===== config.mk =====
export PLATFORM = ihp-sg13g2
export DESIGN_NAME = conv_bias_prefetch
export DESIGN_NICKNAME = d
export VERILOG_FILES = /design/src/rtl/conv_bias_prefetch.sv
export SDC_FILE = /design/constraint.sdc
export NUM_CORES = 1
export LEC_CHECK = 0
export BUFFER_PORTS_ARGS = -buffer_cell sg13g2_buf_4
export CORE_MARGIN = 22
export CORE_UTILIZATION = 54
export DETAILED_ROUTE_END_ITERATION = 8
export GPL_ROUTABILITY_DRIVEN = 0
export PLACE_DENSITY = 0.82
export SLEW_MARGIN = 20
export SYNTH_ARGS = -nofsm -noshare
export SYNTH_HDL_FRONTEND = slang
export SYNTH_SLANG_ARGS = --single-unit

===== constraint.sdc =====
create_clock -name clk -period 1.6 [get_ports clk]
set_input_delay 0.16 -clock clk [delete_from_list [all_inputs] [get_ports clk]]
set_output_delay 0.16 -clock clk [all_outputs]
set_load 0.02 [all_outputs]

===== src/rtl/conv_bias_prefetch.sv =====
// Conv bias-fetch stage: walks X/W rounds, reads one BM bias word per round, streams it into the bias FIFO.
// Optional CONV_BIAS_STALL_CNT_EN adds a saturating stall_cnt output counting prog_full stalls.
module conv_bias_prefetch #(
    parameter int BM_AW     = 9,
    parameter int BM_DW     = 64,
    parameter int BM_RD_LAT = 2
) (
    input  logic             clk,
    input  logic             rst_n,
    input  logic             start_pulse,
    input  logic [BM_AW-1:0] B_addr,
    input  logic [15:0]      n_X_rnd_minus_1,
    input  logic [15:0]      n_W_rnd_minus_1,
    output logic             busy,
    output logic             done_pulse,
    output logic             bm_rd_en,
    output logic [BM_AW-1:0] bm_rd_addr,
    input  logic [BM_DW-1:0] bm_dout,
    input  logic             bm_dout_vld,
    output logic             fifo_wr_en,
    output logic [BM_DW-1:0] fifo_din,
`ifdef CONV_BIAS_STALL_CNT_EN
    output logic [31:0]      stall_cnt,
`endif
    input  logic             fifo_prog_full
);

    typedef enum logic [1:0] {IDLE, ISSUE, DRAIN} state_t;

    state_t           r_state;
    state_t           w_state_nxt;
    logic [BM_AW-1:0] r_base;
    logic [15:0]      r_nx;
    logic [15:0]      r_nw;
    logic [15:0]      r_x_cnt;
    logic [15:0]      r_w_cnt;
    logic [3:0]       r_outst;
    logic [3:0]       r_flush;
    logic             r_wr_en;
    logic [BM_DW-1:0] r_din;

    logic w_accept;
    logic w_issue;
    logic w_last;
    logic w_done;
    logic w_vld;
    logic w_dec;

    assign w_accept = (r_state == IDLE) && start_pulse;
    assign w_issue  = (r_state == ISSUE) && !fifo_prog_full;
    assign w_last   = w_issue && (r_x_cnt == r_nx) && (r_w_cnt == r_nw);
    assign w_done   = (r_state == DRAIN) && (r_outst == 4'd0);
    // Reads in flight at reset return for up to BM_RD_LAT cycles afterwards; drop them.
    assign w_vld    = bm_dout_vld && (r_flush == 4'd0);
    assign w_dec    = r_wr_en && (r_outst != 4'd0);

    always_comb begin
        w_state_nxt = r_state;
        busy        = 1'b0;
        done_pulse  = 1'b0;
        bm_rd_en    = w_issue;
        bm_rd_addr  = r_base + BM_AW'(r_w_cnt);
        case (r_state)
            IDLE: begin
                if (start_pulse) w_state_nxt = ISSUE;
            end
            ISSUE: begin
                busy = 1'b1;
                if (w_last) w_state_nxt = DRAIN;
            end
            DRAIN: begin
                busy       = !w_done;
                done_pulse = w_done;
                if (w_done) w_state_nxt = IDLE;
            end
            default: w_state_nxt = IDLE;
        endcase
    end

    always_ff @(posedge clk) begin
        if (!rst_n) begin
            r_state <= IDLE;
            r_base  <= '0;
            r_nx    <= '0;
            r_nw    <= '0;
            r_x_cnt <= '0;
            r_w_cnt <= '0;
            r_outst <= '0;
            r_flush <= 4'(BM_RD_LAT);
            r_wr_en <= 1'b0;
            r_din   <= '0;
        end else begin
            r_state <= w_state_nxt;
            r_wr_en <= w_vld;
            r_din   <= bm_dout;
            if (r_flush != 4'd0) r_flush <= r_flush - 4'd1;

            if (w_accept) begin
                r_base  <= B_addr;
                r_nx    <= n_X_rnd_minus_1;
                r_nw    <= n_W_rnd_minus_1;
                r_x_cnt <= '0;
                r_w_cnt <= '0;
            end else if (w_issue) begin
                if (r_w_cnt == r_nw) begin
                    r_w_cnt <= '0;
                    r_x_cnt <= r_x_cnt + 16'd1;
                end else begin
                    r_w_cnt <= r_w_cnt + 16'd1;
                end
            end

            if (w_accept)
                r_outst <= '0;
            else if (w_issue && !w_dec)
                r_outst <= r_outst + 4'd1;
            else if (!w_issue && w_dec)
                r_outst <= r_outst - 4'd1;
        end
    end

    assign fifo_wr_en = r_wr_en;
    assign fifo_din   = r_din;

`ifdef CONV_BIAS_STALL_CNT_EN
    logic [31:0] r_stall;

    always_ff @(posedge clk) begin
        if (!rst_n)
            r_stall <= '0;
        else if (w_accept)
            r_stall <= '0;
        else if ((r_state == ISSUE) && fifo_prog_full && (r_stall != '1))
            r_stall <= r_stall + 32'd1;
    end

    assign stall_cnt = r_stall;
`endif

endmodule


== Word-level counts from Yosys, hierarchy flattened ==
Index checks and enable logic that the tools add are counted.
Storage, ports and cells
  register bits: 148
  bits of input ports: 110
Operators by class
  add/subtract/negate cells: 6
  equality and inequality tests: 7
  mux-type cells: 9
  bitwise gates (word level): 1
  reduce and logical (&&, ||, !) cells: 22
Operators by type and width (number)
  $add A16 B1 Y16 const B: 2
  $eq A16 B16 Y1: 2
  $mux W16: 1
  $add A9 B9 Y9: 1
  $logic_and A1 B1 Y1: 9
  $logic_not A4 Y1: 2
  $mux W4: 2
  $reduce_bool A4 Y1: 2
  $sub A4 B1 Y4 const B: 2
  $mux W2: 3
  $ne A2 B2 Y1 const B: 3
  $pmux W2 S3: 1
  $add A4 B1 Y4 const B: 1
  $logic_not A1 Y1: 4
  $reduce_and A3 Y1: 1
  $eq A2 B1 Y1 const B: 1
  $eq A2 B2 Y1 const B: 1
  $logic_not A2 Y1: 1
  $pmux W1 S2: 1
  $reduce_and A2 Y1: 1
  $reduce_bool A2 Y1: 1
  $reduce_or A2 Y1: 1
  $mux W1: 1
  $not A1 Y1: 1

== Logic depth before layout (Yosys ltp) ==
Gate-level depths: netlist of the first run.
  depth in word-level cells: 6
  depth in mapped cells: 9

== Least setup slack after synthesis of the first run ==
OpenSTA, ideal clock, no wires.
  kind: flip-flop to flip-flop
  from: register r_w_cnt[2]
  to: register r_x_cnt[12]
  setup time: 122 ps
  arrival time: 1322 ps
  required time: 1478 ps
  slack: 156 ps
  stages on the path, launching flop included: 10
  buffers on the path: 2
  period minus slack after synthesis: 1444 ps
  cells stage by stage: dfrbpq_1 > buf_16 > xor2_1 > nor4_1 > nand3_1 > nor3_2 > nand4_1 > buf_4 > nor3_1 > mux2_1
On the way
  cells in the longest elaborated chain, start to end: 2
Ends and longest elaborated chain
  start: declaration: RTL line 36  | logic [15:0] r_w_cnt;
  start signal: assignment: RTL line 109  | r_w_cnt <= r_w_cnt + 16'd1;
  $eq A16 B16 Y1: RTL line 105  | if (r_w_cnt == r_nw) begin
  $reduce_and A2 Y1 (no line)
  end signal: assignment: RTL line 107  | r_x_cnt <= r_x_cnt + 16'd1;
  end: declaration: RTL line 35  | logic [15:0] r_x_cnt;
Every way passes these cells.
A chain may end at the register's enable or synchronous reset.

== Worst setup path after layout of the first run ==
  from: register r_base[1]
  to: output port bm_rd_addr[8]
On the way
  cells in the longest elaborated chain, start to end: 1
Ends and longest elaborated chain
  start: declaration: RTL line 32  | logic [BM_AW-1:0] r_base;
  start signal: assignment: RTL line 99  | r_base <= B_addr;
  $add A9 B9 Y9: RTL line 62  | bm_rd_addr = r_base + BM_AW'(r_w_cnt);
  end: declaration: RTL line 17  | output logic [BM_AW-1:0] bm_rd_addr,
Every way passes these cells.

==> results of run 1 <==
[state kept, by name (all words and copies together) (netlist names)]
signal and count:
r_x_cnt 16, r_flush 4, r_nx 16, r_nw 16
fifo_din 64, r_w_cnt 16, r_state 2, r_outst 4
fifo_wr_en 1, r_base 9
[stage by stage]
step	hold WS [ns]	setup slack (ns)	cells	power [W]	TNS, ns
floorplan	0.2513	0.1561	819	0.005662	0
finish	0.1365	-0.2872	1210	0.01063	-1.084
global placement	0.2960	0.05575	1014	0.006016	0
global route	0.1431	-0.3537	1210	0.01089	-1.993
CTS	0.09291	-0.2002	1190	0.01050	-0.5998
detailed placement	0.3024	0.01205	1014	0.006032	0
[worst reg2reg max path, stage by stage, from the launching register on]
cell	delay, ns
dfrbpq_2	0.19
buf_8	0.09
xor2_1	0.12
buf_1	0.10
nor4_1	0.15
nand3_1	0.11
buf_4	0.10
nor4_2	0.23
nand4_1	0.19
xor2_1	0.13
nor2_1	0.06
[power groups by stage]
stage	Clock, W	Combinational (W)	Sequential (W)
floorplan	0	0.000345	0.00532
global placement	0	0.000729	0.00529
detailed placement	0	0.000740	0.00529
CTS	0.00432	0.000923	0.00526
global route	0.00457	0.00105	0.00527
finish	0.00439	0.000980	0.00526
[placed cells by master, fill, tap and decap left out, drive strengths merged]
master         n
a21o           3
a21oi         47
a221oi         3
a22oi          1
and2          73
and3           6
and4           4
buf          316
dfrbpq       148
dlygate4sd3  107
inv           33
mux2           5
nand2         59
nand2b        45
nand3         12
nand3b         3
nand4          9
nor2          49
nor2b          1
nor3          27
nor4          12
o21ai         10
or2            8
or3            2
or4            4
tiehi        148
xnor2         45
xor2          30
[cells in the mapped netlist, types with 2 or more instances]
| library cell | instances | area share |
|---|---|---|
| dfrbpq_1 | 148 | 0.58 |
| and2_1 | 73 | 0.053 |
| nand2_1 | 59 | 0.034 |
| nor2_1 | 48 | 0.028 |
| a21oi_1 | 47 | 0.034 |
| nand2b_1 | 45 | 0.033 |
| xnor2_1 | 45 | 0.052 |
| xor2_1 | 30 | 0.035 |
| buf_1 | 28 | 0.016 |
| nor3_1 | 24 | 0.017 |
| inv_1 | 21 | 0.0092 |
| nand3_1 | 12 | 0.0087 |
| buf_4 | 10 | 0.012 |
| o21ai_1 | 10 | 0.0073 |
| nand4_1 | 9 | 0.0079 |
| nor4_1 | 8 | 0.0070 |
| or2_1 | 8 | 0.0058 |
| and3_1 | 6 | 0.0061 |
| mux2_1 | 5 | 0.0073 |
| nor4_2 | 4 | 0.0070 |
| or4_1 | 4 | 0.0047 |
| a21o_1 | 3 | 0.0031 |
| a221oi_1 | 3 | 0.0035 |
| and4_1 | 3 | 0.0035 |
| buf_2 | 3 | 0.0022 |
| nand3b_1 | 3 | 0.0031 |
| nor3_2 | 3 | 0.0039 |
| buf_8 | 2 | 0.0038 |
| or3_1 | 2 | 0.0020 |
[layer usage]
layer   up-vias  wire (um)  GRT usage
Metal1     3225          -          -
Metal2     3017      20440     0.3345
Metal3      218      11300     0.1406
Metal4        4       1397   0.003351
Metal5        -         20          0
[cells by family after synthesis]
kind of cell    Yosys count  synth area share
xor+xnor                 75           0.08727
simple gates            314            0.2281
mux                       5          0.007273
flops                   148            0.5812
compound gates           64           0.04887
buf+inv                  65           0.04669
other cells               1         0.0005818
[timing repair]
item,in CTS,in global routing
hold buffers,107,0
setup endpoints to repair,6,21
pin swaps,11,23
gates cloned,0,0
hold endpoints to repair,108,0
resized for setup,17,19
setup buffers,9,22
[worst paths after layout]
kind / start / to / cells past startpoint
min: fifo_prog_full / r_w_cnt[2] / 4
max: r_base[1] / bm_rd_addr[8] / 10
max reg2reg: r_w_cnt[0] / r_x_cnt[6] / 10
min reg2reg: r_flush[3] / r_flush[3] / 2
[cell type report]
class,count,area [um2]
Clock buffer,49,1504
Clock inverter,12,65.32
Fill cell,674,3074
Inverter,21,116.1
Multi-Input combinational cell,458,4716
Sequential cell,148,7261
Tie cell,148,1074
Timing Repair Buffer,374,5124
==> flow_summary.json, run 1 <==
{
  "cp_num_buf_inv": 3,
  "nets": 1310,
  "seq_area_frac_synth": 0.5812,
  "endpoint_kind": "primary output",
  "p_leak_nw": 405.1,
  "clock_power_share": 0.413,
  "cts_buffers": 49,
  "p_per_area_nw_per_um2": 535.1,
  "worst_pin_slew_ns": 0.3154,
  "clock_sinks": 148,
  "post-route-period-util": 1.180,
  "pwr-share-seq": 0.495,
  "ant_nets": 0,
  "start_kind": "register",
  "finalMaxSlewViolations": 0,
  "drt_iter0_markers": 395,
  "tap_cells": 0,
  "violations": "max-fanout violations, negative setup slack",
  "ys.flop_type": "dfrbpq_1",
  "die_w_um": 196.0,
  "ios": 187,
  "rrSetupSlack_ns": 0.01,
  "max_slew_margin": 0.8742,
  "hold_path_class": "in -> reg",
  "place_area_um2": 16160,
  "synthCells": 672,
  "io_buffers": 186,
  "synth_warnings": 1,
  "critPathArrivalTime_ns": 1.73,
  "drt_pass1_iterations": 4,
  "initial_core_util": 0.5439,
  "p_comb_frac": 0.092,
  "antenna_cells": 0,
  "drive_above_1_share": 0.2298,
  "p_sw_frac": 0.1787,
  "viasPerCell": 5.342,
  "synth_cell_types": 35,
  "cts_tree": "built",
  "grt_pass1_wl_um": 48970,
  "core-area_um2": 22930,
  "cp_max_fo": 4,
  "syn-cell-area_um2": 12470,
  "rsz0062_at_grt": "true",
  "row_count": 40,
  "dp_hpwl_um": 20380,
  "p_switching_w": 0.001899,
  "period_needed_ns": 1.887,
  "ir_drop_mv": 7.482,
  "drv_fanout": 1,
  "finalHoldViolations": 0,
  "synthToLayoutAreaGrowth_pct": 59.21,
  "clk_root_buffer_cell": "buf_8",
  "die_area_um2": 38410,
  "run_status": "finished, violations left",
  "cts.reportedPaths.clkPinSlew_ns": 0.03,
  "post_drt_wl_per_cell_um": 27.40,
  "crit_chain": "or2_1 > a221oi_1 > or3_1 > a221oi_1 > buf_2 > nor2_2 > buf_1 > o21ai_1 > and4_1 > buf_8",
  "fin_area_um2": 19860,
  "drt_wl_total_um": 33160,
  "drv_cap": 0,
  "finalCoreUtilization": 0.8660,
  "cpMostUsedCell": "a221oi_1",
  "clock_latency_ns": 0.37,
  "intPower_w": 0.008728,
  "setup-violations-final": 5,
  "grt_overflow_total": 0,
  "cts.htree.levels": 5,
  "slowest_delay_ns": 0.23,
  "drc": 0,
  "critical_path_class": "reg -> out",
  "grt_max_degree": 17,
  "grt_usage": 0.1137,
  "max_freq_mhz": 529.9,
  "syn_avg_cell_area_um2": 18.56,
  "fin_ws_ns": -0.2872,
  "fin_skew_ns": 0.008232,
  "antenna_found_initial": 0,
  "required_ns": 1.44,
  "grt_pass1_vias": 6426,
  "cp_slowest_cell": "dfrbpq_1",
  "cp_top_family": "simple AND/OR/NAND/NOR gates",
  "dieHeight_um": 196.0,
  "synth_seq_cells": 148,
  "vias": 6464,
  "cts_buffer_depth": 3
}
No activity file was read; power rests on OpenSTA's default activity.
==> run 2, diff against run 1 <==
--- a/config.mk
+++ b/config.mk
@@ -5,9 +5,11 @@
 export SDC_FILE = /design/constraint.sdc
 export NUM_CORES = 1
 export LEC_CHECK = 0
+export ABC_AREA = 1
 export BUFFER_PORTS_ARGS = -buffer_cell sg13g2_buf_4
 export CORE_MARGIN = 22
-export CORE_UTILIZATION = 54
+export CORE_UTILIZATION = 53
+export CTS_CLUSTER_DIAMETER = 40
 export DETAILED_ROUTE_END_ITERATION = 8
 export GPL_ROUTABILITY_DRIVEN = 0
 export PLACE_DENSITY = 0.82
==> flow_summary.json, run 2 <==
{
  "clk_root_buffer_cell": "buf_8",
  "io_buffers": 186,
  "rr_endpoint": "r_x_cnt[13]",
  "crit_chain": "nand2_2 > o21ai_1 > nand2_1 > o21ai_1 > nand2_1 > nand2_2 > nand2_2 > nand2_2 > nand2_2 > nand2_2 > nand2_2 > nand2_2 > nand2_2 > nand2_2 > nand2_2 > nand2_2 > buf_8",
  "rsz0062_at_grt": "true",
  "worst_pin_slew_ns": 0.2387,
  "largest_reg_flops": 64,
  "antenna_found_initial": 0,
  "wl_metal4_um": 1245,
  "synth_seq_cells": 148,
  "grt_usage": 0.1082,
  "cpMostUsedCell": "nand2_2",
  "syn_avg_cell_area_um2": 16.59,
  "cp.depth": 17,
  "cts.htree.levels": 5,
  "reg2reg_from": "r_w_cnt[0]",
  "period_needed_ns": 1.772,
  "drt_iter0_markers": 316,
  "hold_ws_ns": 0.02119,
  "hold_path_class": "in -> reg",
  "violations": "max-fanout violations, negative setup slack",
  "p_leak_nw": 386.7,
  "yosysTopAreaCell": "dfrbpq_1",
  "post-route-period-util": 1.108,
  "viasPerCell": 5.076,
  "dieHeight_um": 194.6,
  "post_drt_wl_per_cell_um": 25.52,
  "synth_warnings": 1,
  "drv_cap": 0,
  "finalHoldViolations": 0,
  "fin_total_pwr_w": 0.01062,
  "fin_skew_ns": 0.004823,
  "synth_most_common_cell": "dfrbpq_1",
  "grt_pass1_vias": 6269,
  "layout.cells.non_filler": 1246,
  "syn-cell-area_um2": 12010,
  "antenna_cells": 0,
  "dp_hpwl_um": 19800,
  "wl_metal3_um": 12010,
  "ys.flop_type": "dfrbpq_1",
  "row_count": 39,
  "die_area_um2": 37850,
  "cts_tree": "built",
  "rrSetupSlack_ns": -0.03,
  "cp_max_fo": 2,
  "run_status": "finished, violations left",
  "drt_wl_total_um": 31790,
  "cts_buffers": 49,
  "max_slew_margin": 0.9048,
  "crit_path_end": "bm_rd_addr[8]",
  "ios": 187,
  "nets": 1346,
  "ir_drop_mv": 12.39,
  "drc": 0,
  "synthToLayoutAreaGrowth_pct": 59.82,
  "ant_nets": 0,
  "p_per_area_nw_per_um2": 553.3,
  "synth_top_area_share": 0.6035,
  "cp_num_buf_inv": 1,
  "critPathArrivalTime_ns": 1.61,
  "drv_fanout": 1,
  "cp_top_family": "simple AND/OR/NAND/NOR gates",
  "startpoint": "r_w_cnt[0]",
  "final_cell_mix": "buf_4, inv_1, tiehi",
  "start_kind": "register",
  "grt_max_degree": 17,
  "max_freq_mhz": 564.3,
  "slowest_delay_ns": 0.19,
  "tap_cells": 0,
  "finalMaxSlewViolations": 0,
  "grt_overflow_total": 0,
  "synthCells": 724,
  "layout_commonest_cell": "buf_4",
  "drive_above_1_share": 0.2287,
  "place_inst": 1075,
  "critical_path_class": "reg -> out",
  "reg2reg_depth": 13,
  "drt-metal2-wl_um": 18520,
  "seq_area_frac_synth": 0.6035,
  "die_w_um": 194.6,
  "initial_core_util": 0.5424,
  "cts.reportedPaths.clkPinSlew_ns": 0.03,
  "setup-violations-final": 7,
  "required_ns": 1.44,
  "synth_cell_types": 29,
  "clock_latency_ns": 0.36,
  "drt_pass1_iterations": 5,
  "synth_common_cells": "dfrbpq_1, inv_1, nand2_1, o21ai_1, nor2_1",
  "core-area_um2": 22150,
  "clock_sinks": 148,
  "fin_ws_ns": -0.1721,
  "grt_pass1_wl_um": 46250,
  "n_fill_cell": 678,
  "synth_area_leaders": "dfrbpq_1, inv_1, nand2_1, o21ai_1, a21oi_1",
  "cp_slowest_cell": "dfrbpq_2",
  "cts_buffer_depth": 3,
  "vias": 6325,
  "endpoint_kind": "primary output"
}
## run 2: cell count changes in the layout (fill, tap and decap cells not counted), moves of 6 or more
cell / previous run / this run
and2_1: 72 / 2
buf_1: 70 / 61
dlygate4sd3_1: 107 / 89
inv_1: 32 / 156
nand2_1: 57 / 91
nand2_2: 2 / 17
nand2b_1: 45 / 4
nor2_1: 43 / 49
nor3_1: 22 / 32
o21ai_1: 10 / 52
or2_1: 8 / 0
xnor2_1: 45 / 22
xor2_1: 30 / 24
## run 2: layout make-up
cell class	instances	area [um2]	share of cell area
sequential	148	7261	0.3782
clock buffer	49	1504	0.07834
multi-input combinational	401	3816	0.1987
inverter	147	809.2	0.04215
tie	148	1074	0.05594
clock inverter	12	65.32	0.003402
timing repair buffer	341	4670	0.2432
## run 2: power by group
part / switching, W / internal [W]
Sequential: 0.0000794 / 0.00524
Clock: 0.00133 / 0.00298
Combinational: 0.000485 / 0.000496
## run 2: worst min-delay path by stage
| stage | from | to | cells past startpoint |
|---|---|---|---|
| after floorplan | bm_dout[0] | fifo_din[0] | 2 |
| after global placement | r_flush[3] | r_flush[3] | 2 |
| after detailed placement | r_flush[3] | r_flush[3] | 2 |
| after CTS | n_W_rnd_minus_1[12] | r_nw[12] | 3 |
| after global routing | n_W_rnd_minus_1[12] | r_nw[12] | 3 |
| final | n_X_rnd_minus_1[0] | r_nx[0] | 3 |
## run 2: what timing repair did
| action | 4_1_cts | 5_1_grt |
|---|---|---|
| endpoints found under the hold margin | 87 | 2 |
| hold buffers | 87 | 2 |
| pin swaps | 6 | 10 |
| setup buffers | 11 | 12 |
| setup endpoints to repair | 6 | 21 |
| resized for setup | 17 | 18 |
## run 2: logic make-up after synthesis
| family | Yosys count | synth area share |
|---|---|---|
| AND/OR/NAND/NOR | 249 | 0.1732 |
| buffers and inverters | 174 | 0.08639 |
| flip-flops | 148 | 0.6035 |
| AO/OA/AOI/OAI | 106 | 0.08064 |
| XOR/XNOR | 46 | 0.05558 |
| other | 1 | 0.0006041 |
## run 2: tightest hold or removal path, cell delays in order
cell     delay (ns)
buf_4          0.06
o21ai_1        0.09
a21oi_1        0.04
## run 2: per-stage QoR
step	util	setup slack (ns)	instance area [um2]	setup TNS, ns
after CTS	0.8583	-0.08035	19010	-0.1645
after global routing	0.8669	-0.2918	19200	-2.096
after global placement	0.7167	0.05768	15870	0
after floorplan	-	0.07523	13080	0
final	0.8669	-0.1721	19200	-0.4468
after detailed placement	0.7167	-0.04448	15870	-0.06490
## run 2: routing by layer
metal | track usage | part of all wire | up-vias
Metal5 | 0 | 0.00050 | -
Metal4 | 0.001162 | 0.039 | 2
Metal3 | 0.1483 | 0.38 | 202
Metal2 | 0.3015 | 0.58 | 2864
Metal1 | - | - | 3257
==> run 3, diff against run 2 <==
--- a/config.mk
+++ b/config.mk
@@ -8,11 +8,12 @@
 export ABC_AREA = 1
 export BUFFER_PORTS_ARGS = -buffer_cell sg13g2_buf_4
 export CORE_MARGIN = 22
-export CORE_UTILIZATION = 53
+export CORE_UTILIZATION = 54
+export CTS_BUF_LIST = sg13g2_buf_2
 export CTS_CLUSTER_DIAMETER = 40
 export DETAILED_ROUTE_END_ITERATION = 8
 export GPL_ROUTABILITY_DRIVEN = 0
-export PLACE_DENSITY = 0.82
+export PLACE_DENSITY = 0.83
 export SLEW_MARGIN = 20
 export SYNTH_ARGS = -nofsm -noshare
 export SYNTH_HDL_FRONTEND = slang
==> flow_summary.json, run 3 (same netlist as run 2, synthesis figures left out) <==
{
  "run_status": "finished, violations left",
  "violations": "max-fanout violations, negative setup slack",
  "drive_above_1_share": 0.2292,
  "p_switching_w": 0.001540,
  "hold_ws_ns": 0.1106,
  "grt_usage": 0.1123,
  "ant_nets": 0,
  "drv_cap": 0,
  "rsz0062_at_grt": "true",
  "cts_buffers": 49,
  "period_needed_ns": 1.984,
  "io_buffers": 186,
  "max_slew_margin": 0.9125,
  "p_leak_nw": 374.6,
  "fin_total_pwr_w": 0.007904,
  "worst_pin_slew_ns": 0.2194,
  "grt_max_degree": 17,
  "pwr-share-seq": 0.668,
  "antenna_cells": 0,
  "critPathArrivalTime_ns": 1.82,
  "drv_fanout": 1,
  "fin_ws_ns": -0.3836,
  "drt_pass1_iterations": 5,
  "clock_latency_ns": 0.48,
  "fin_skew_ns": 0.03882,
  "core-area_um2": 21940,
  "dieHeight_um": 193.2,
  "start_kind": "register",
  "intPower_w": 0.006364,
  "grt_pass1_wl_um": 46300,
  "cts_tree": "built",
  "post_drt_wl_per_cell_um": 24.49,
  "ir_drop_mv": 5.602,
  "post-route-period-util": 1.240,
  "die_w_um": 193.2,
  "clock_power_share": 0.204,
  "cts.reportedPaths.clkPinSlew_ns": 0.07,
  "row_count": 39,
  "dp_hpwl_um": 19640,
  "antenna_found_initial": 0,
  "cts.htree.levels": 5,
  "endpoint_kind": "primary output",
  "grt_pass1_vias": 6531,
  "synthToLayoutAreaGrowth_pct": 55.87,
  "grt_overflow_total": 0,
  "finalHoldViolations": 0,
  "final_cell_mix": "buf_4, inv_1, tiehi",
  "max_freq_mhz": 504.1,
  "ios": 187,
  "drt_wl_total_um": 31420,
  "initial_core_util": 0.5476,
  "required_ns": 1.44,
  "vias": 6390,
  "cts_buffer_depth": 3,
  "clk_root_buffer_cell": "buf_2",
  "hold_path_class": "in -> reg",
  "p_per_area_nw_per_um2": 422.1,
  "clock_sinks": 148,
  "p_sw_frac": 0.1949,
  "largest_reg_flops": 64,
  "critical_path_class": "reg -> out",
  "setup-violations-final": 9,
  "nets": 1383,
  "die_area_um2": 37310,
  "viasPerCell": 4.981,
  "p_comb_frac": 0.128,
  "drc": 0,
  "layout_commonest_cell": "buf_4",
  "drt_iter0_markers": 381,
  "tap_cells": 0,
  "cp_max_fo": 4,
  "finalMaxSlewViolations": 0
}
## run 3: worst paths after layout
kind         depth (start not counted)       endpoint  slack, ns      startpoint
max                                 15  bm_rd_addr[8]      -0.38      r_w_cnt[2]
min                                  6     r_w_cnt[3]       0.11  fifo_prog_full
max reg2reg                         16    r_w_cnt[15]      -0.06      r_state[0]
min reg2reg                          2     r_flush[3]       0.29      r_flush[3]
## run 3: cell type report
type                       count  area [um2]
clock inverter                12       65.32
inverter                     147       811.0
tie                          148        1074
timing repair buffer         378        5220
sequential                   148        7259
multi-input combinational    401        3850
clock buffer                  49       444.5
fill                         736        3211
## run 3: power groups by stage
stage / clock [W] / sequential, W / combinational, W
final: 0.00161 / 0.00528 / 0.00101
after global routing: 0.00178 / 0.00528 / 0.00110
after CTS: 0.00157 / 0.00528 / 0.000964
after detailed placement: 0 / 0.00536 / 0.000771
after global placement: 0 / 0.00535 / 0.000756
after floorplan: 0 / 0.00538 / 0.000348
## run 3: repair_timing
action,CTS,global route
hold endpoints to repair,111,0
setup buffers,17,21
pin swaps,8,12
endpoints found under the setup margin,11,24
gates resized for setup,21,25
hold buffers,114,0
## run 3: per-stage QoR
step | worst slack [ns] | instances | area [um2] | utilization | TNS, ns
floorplan | 0.07523 | 871 | 13080 | - | 0
global placement | 0.04684 | 1074 | 15870 | 0.7235 | 0
detailed placement | -0.04981 | 1074 | 15870 | 0.7235 | -0.09841
CTS | -0.2080 | 1266 | 18450 | 0.8413 | -0.5984
global route | -0.5535 | 1283 | 18720 | 0.8536 | -3.214
finish | -0.3836 | 1283 | 18720 | 0.8536 | -1.274
## run 3: layer usage
metal   wire [um]  GRT usage  vias up
Metal4       1217   0.002318        2
Metal1          -          -     3316
Metal3      11940     0.1551      177
Metal2      18240     0.3109     2895
Metal5         20          0        -
## run 3: critical path: stages, from the launching register on
cell	delay, ns
dfrbpq_1	0.24
xor2_1	0.17
nand2_1	0.09
o21ai_1	0.08
nand2_1	0.11
nand2_2	0.06
nand2_2	0.05
nand2_2	0.05
nand2_2	0.05
nand2_2	0.04
nand2_2	0.05
nand2_2	0.05
nand2_2	0.07
nand3_1	0.08
nand2_2	0.07
buf_8	0.09
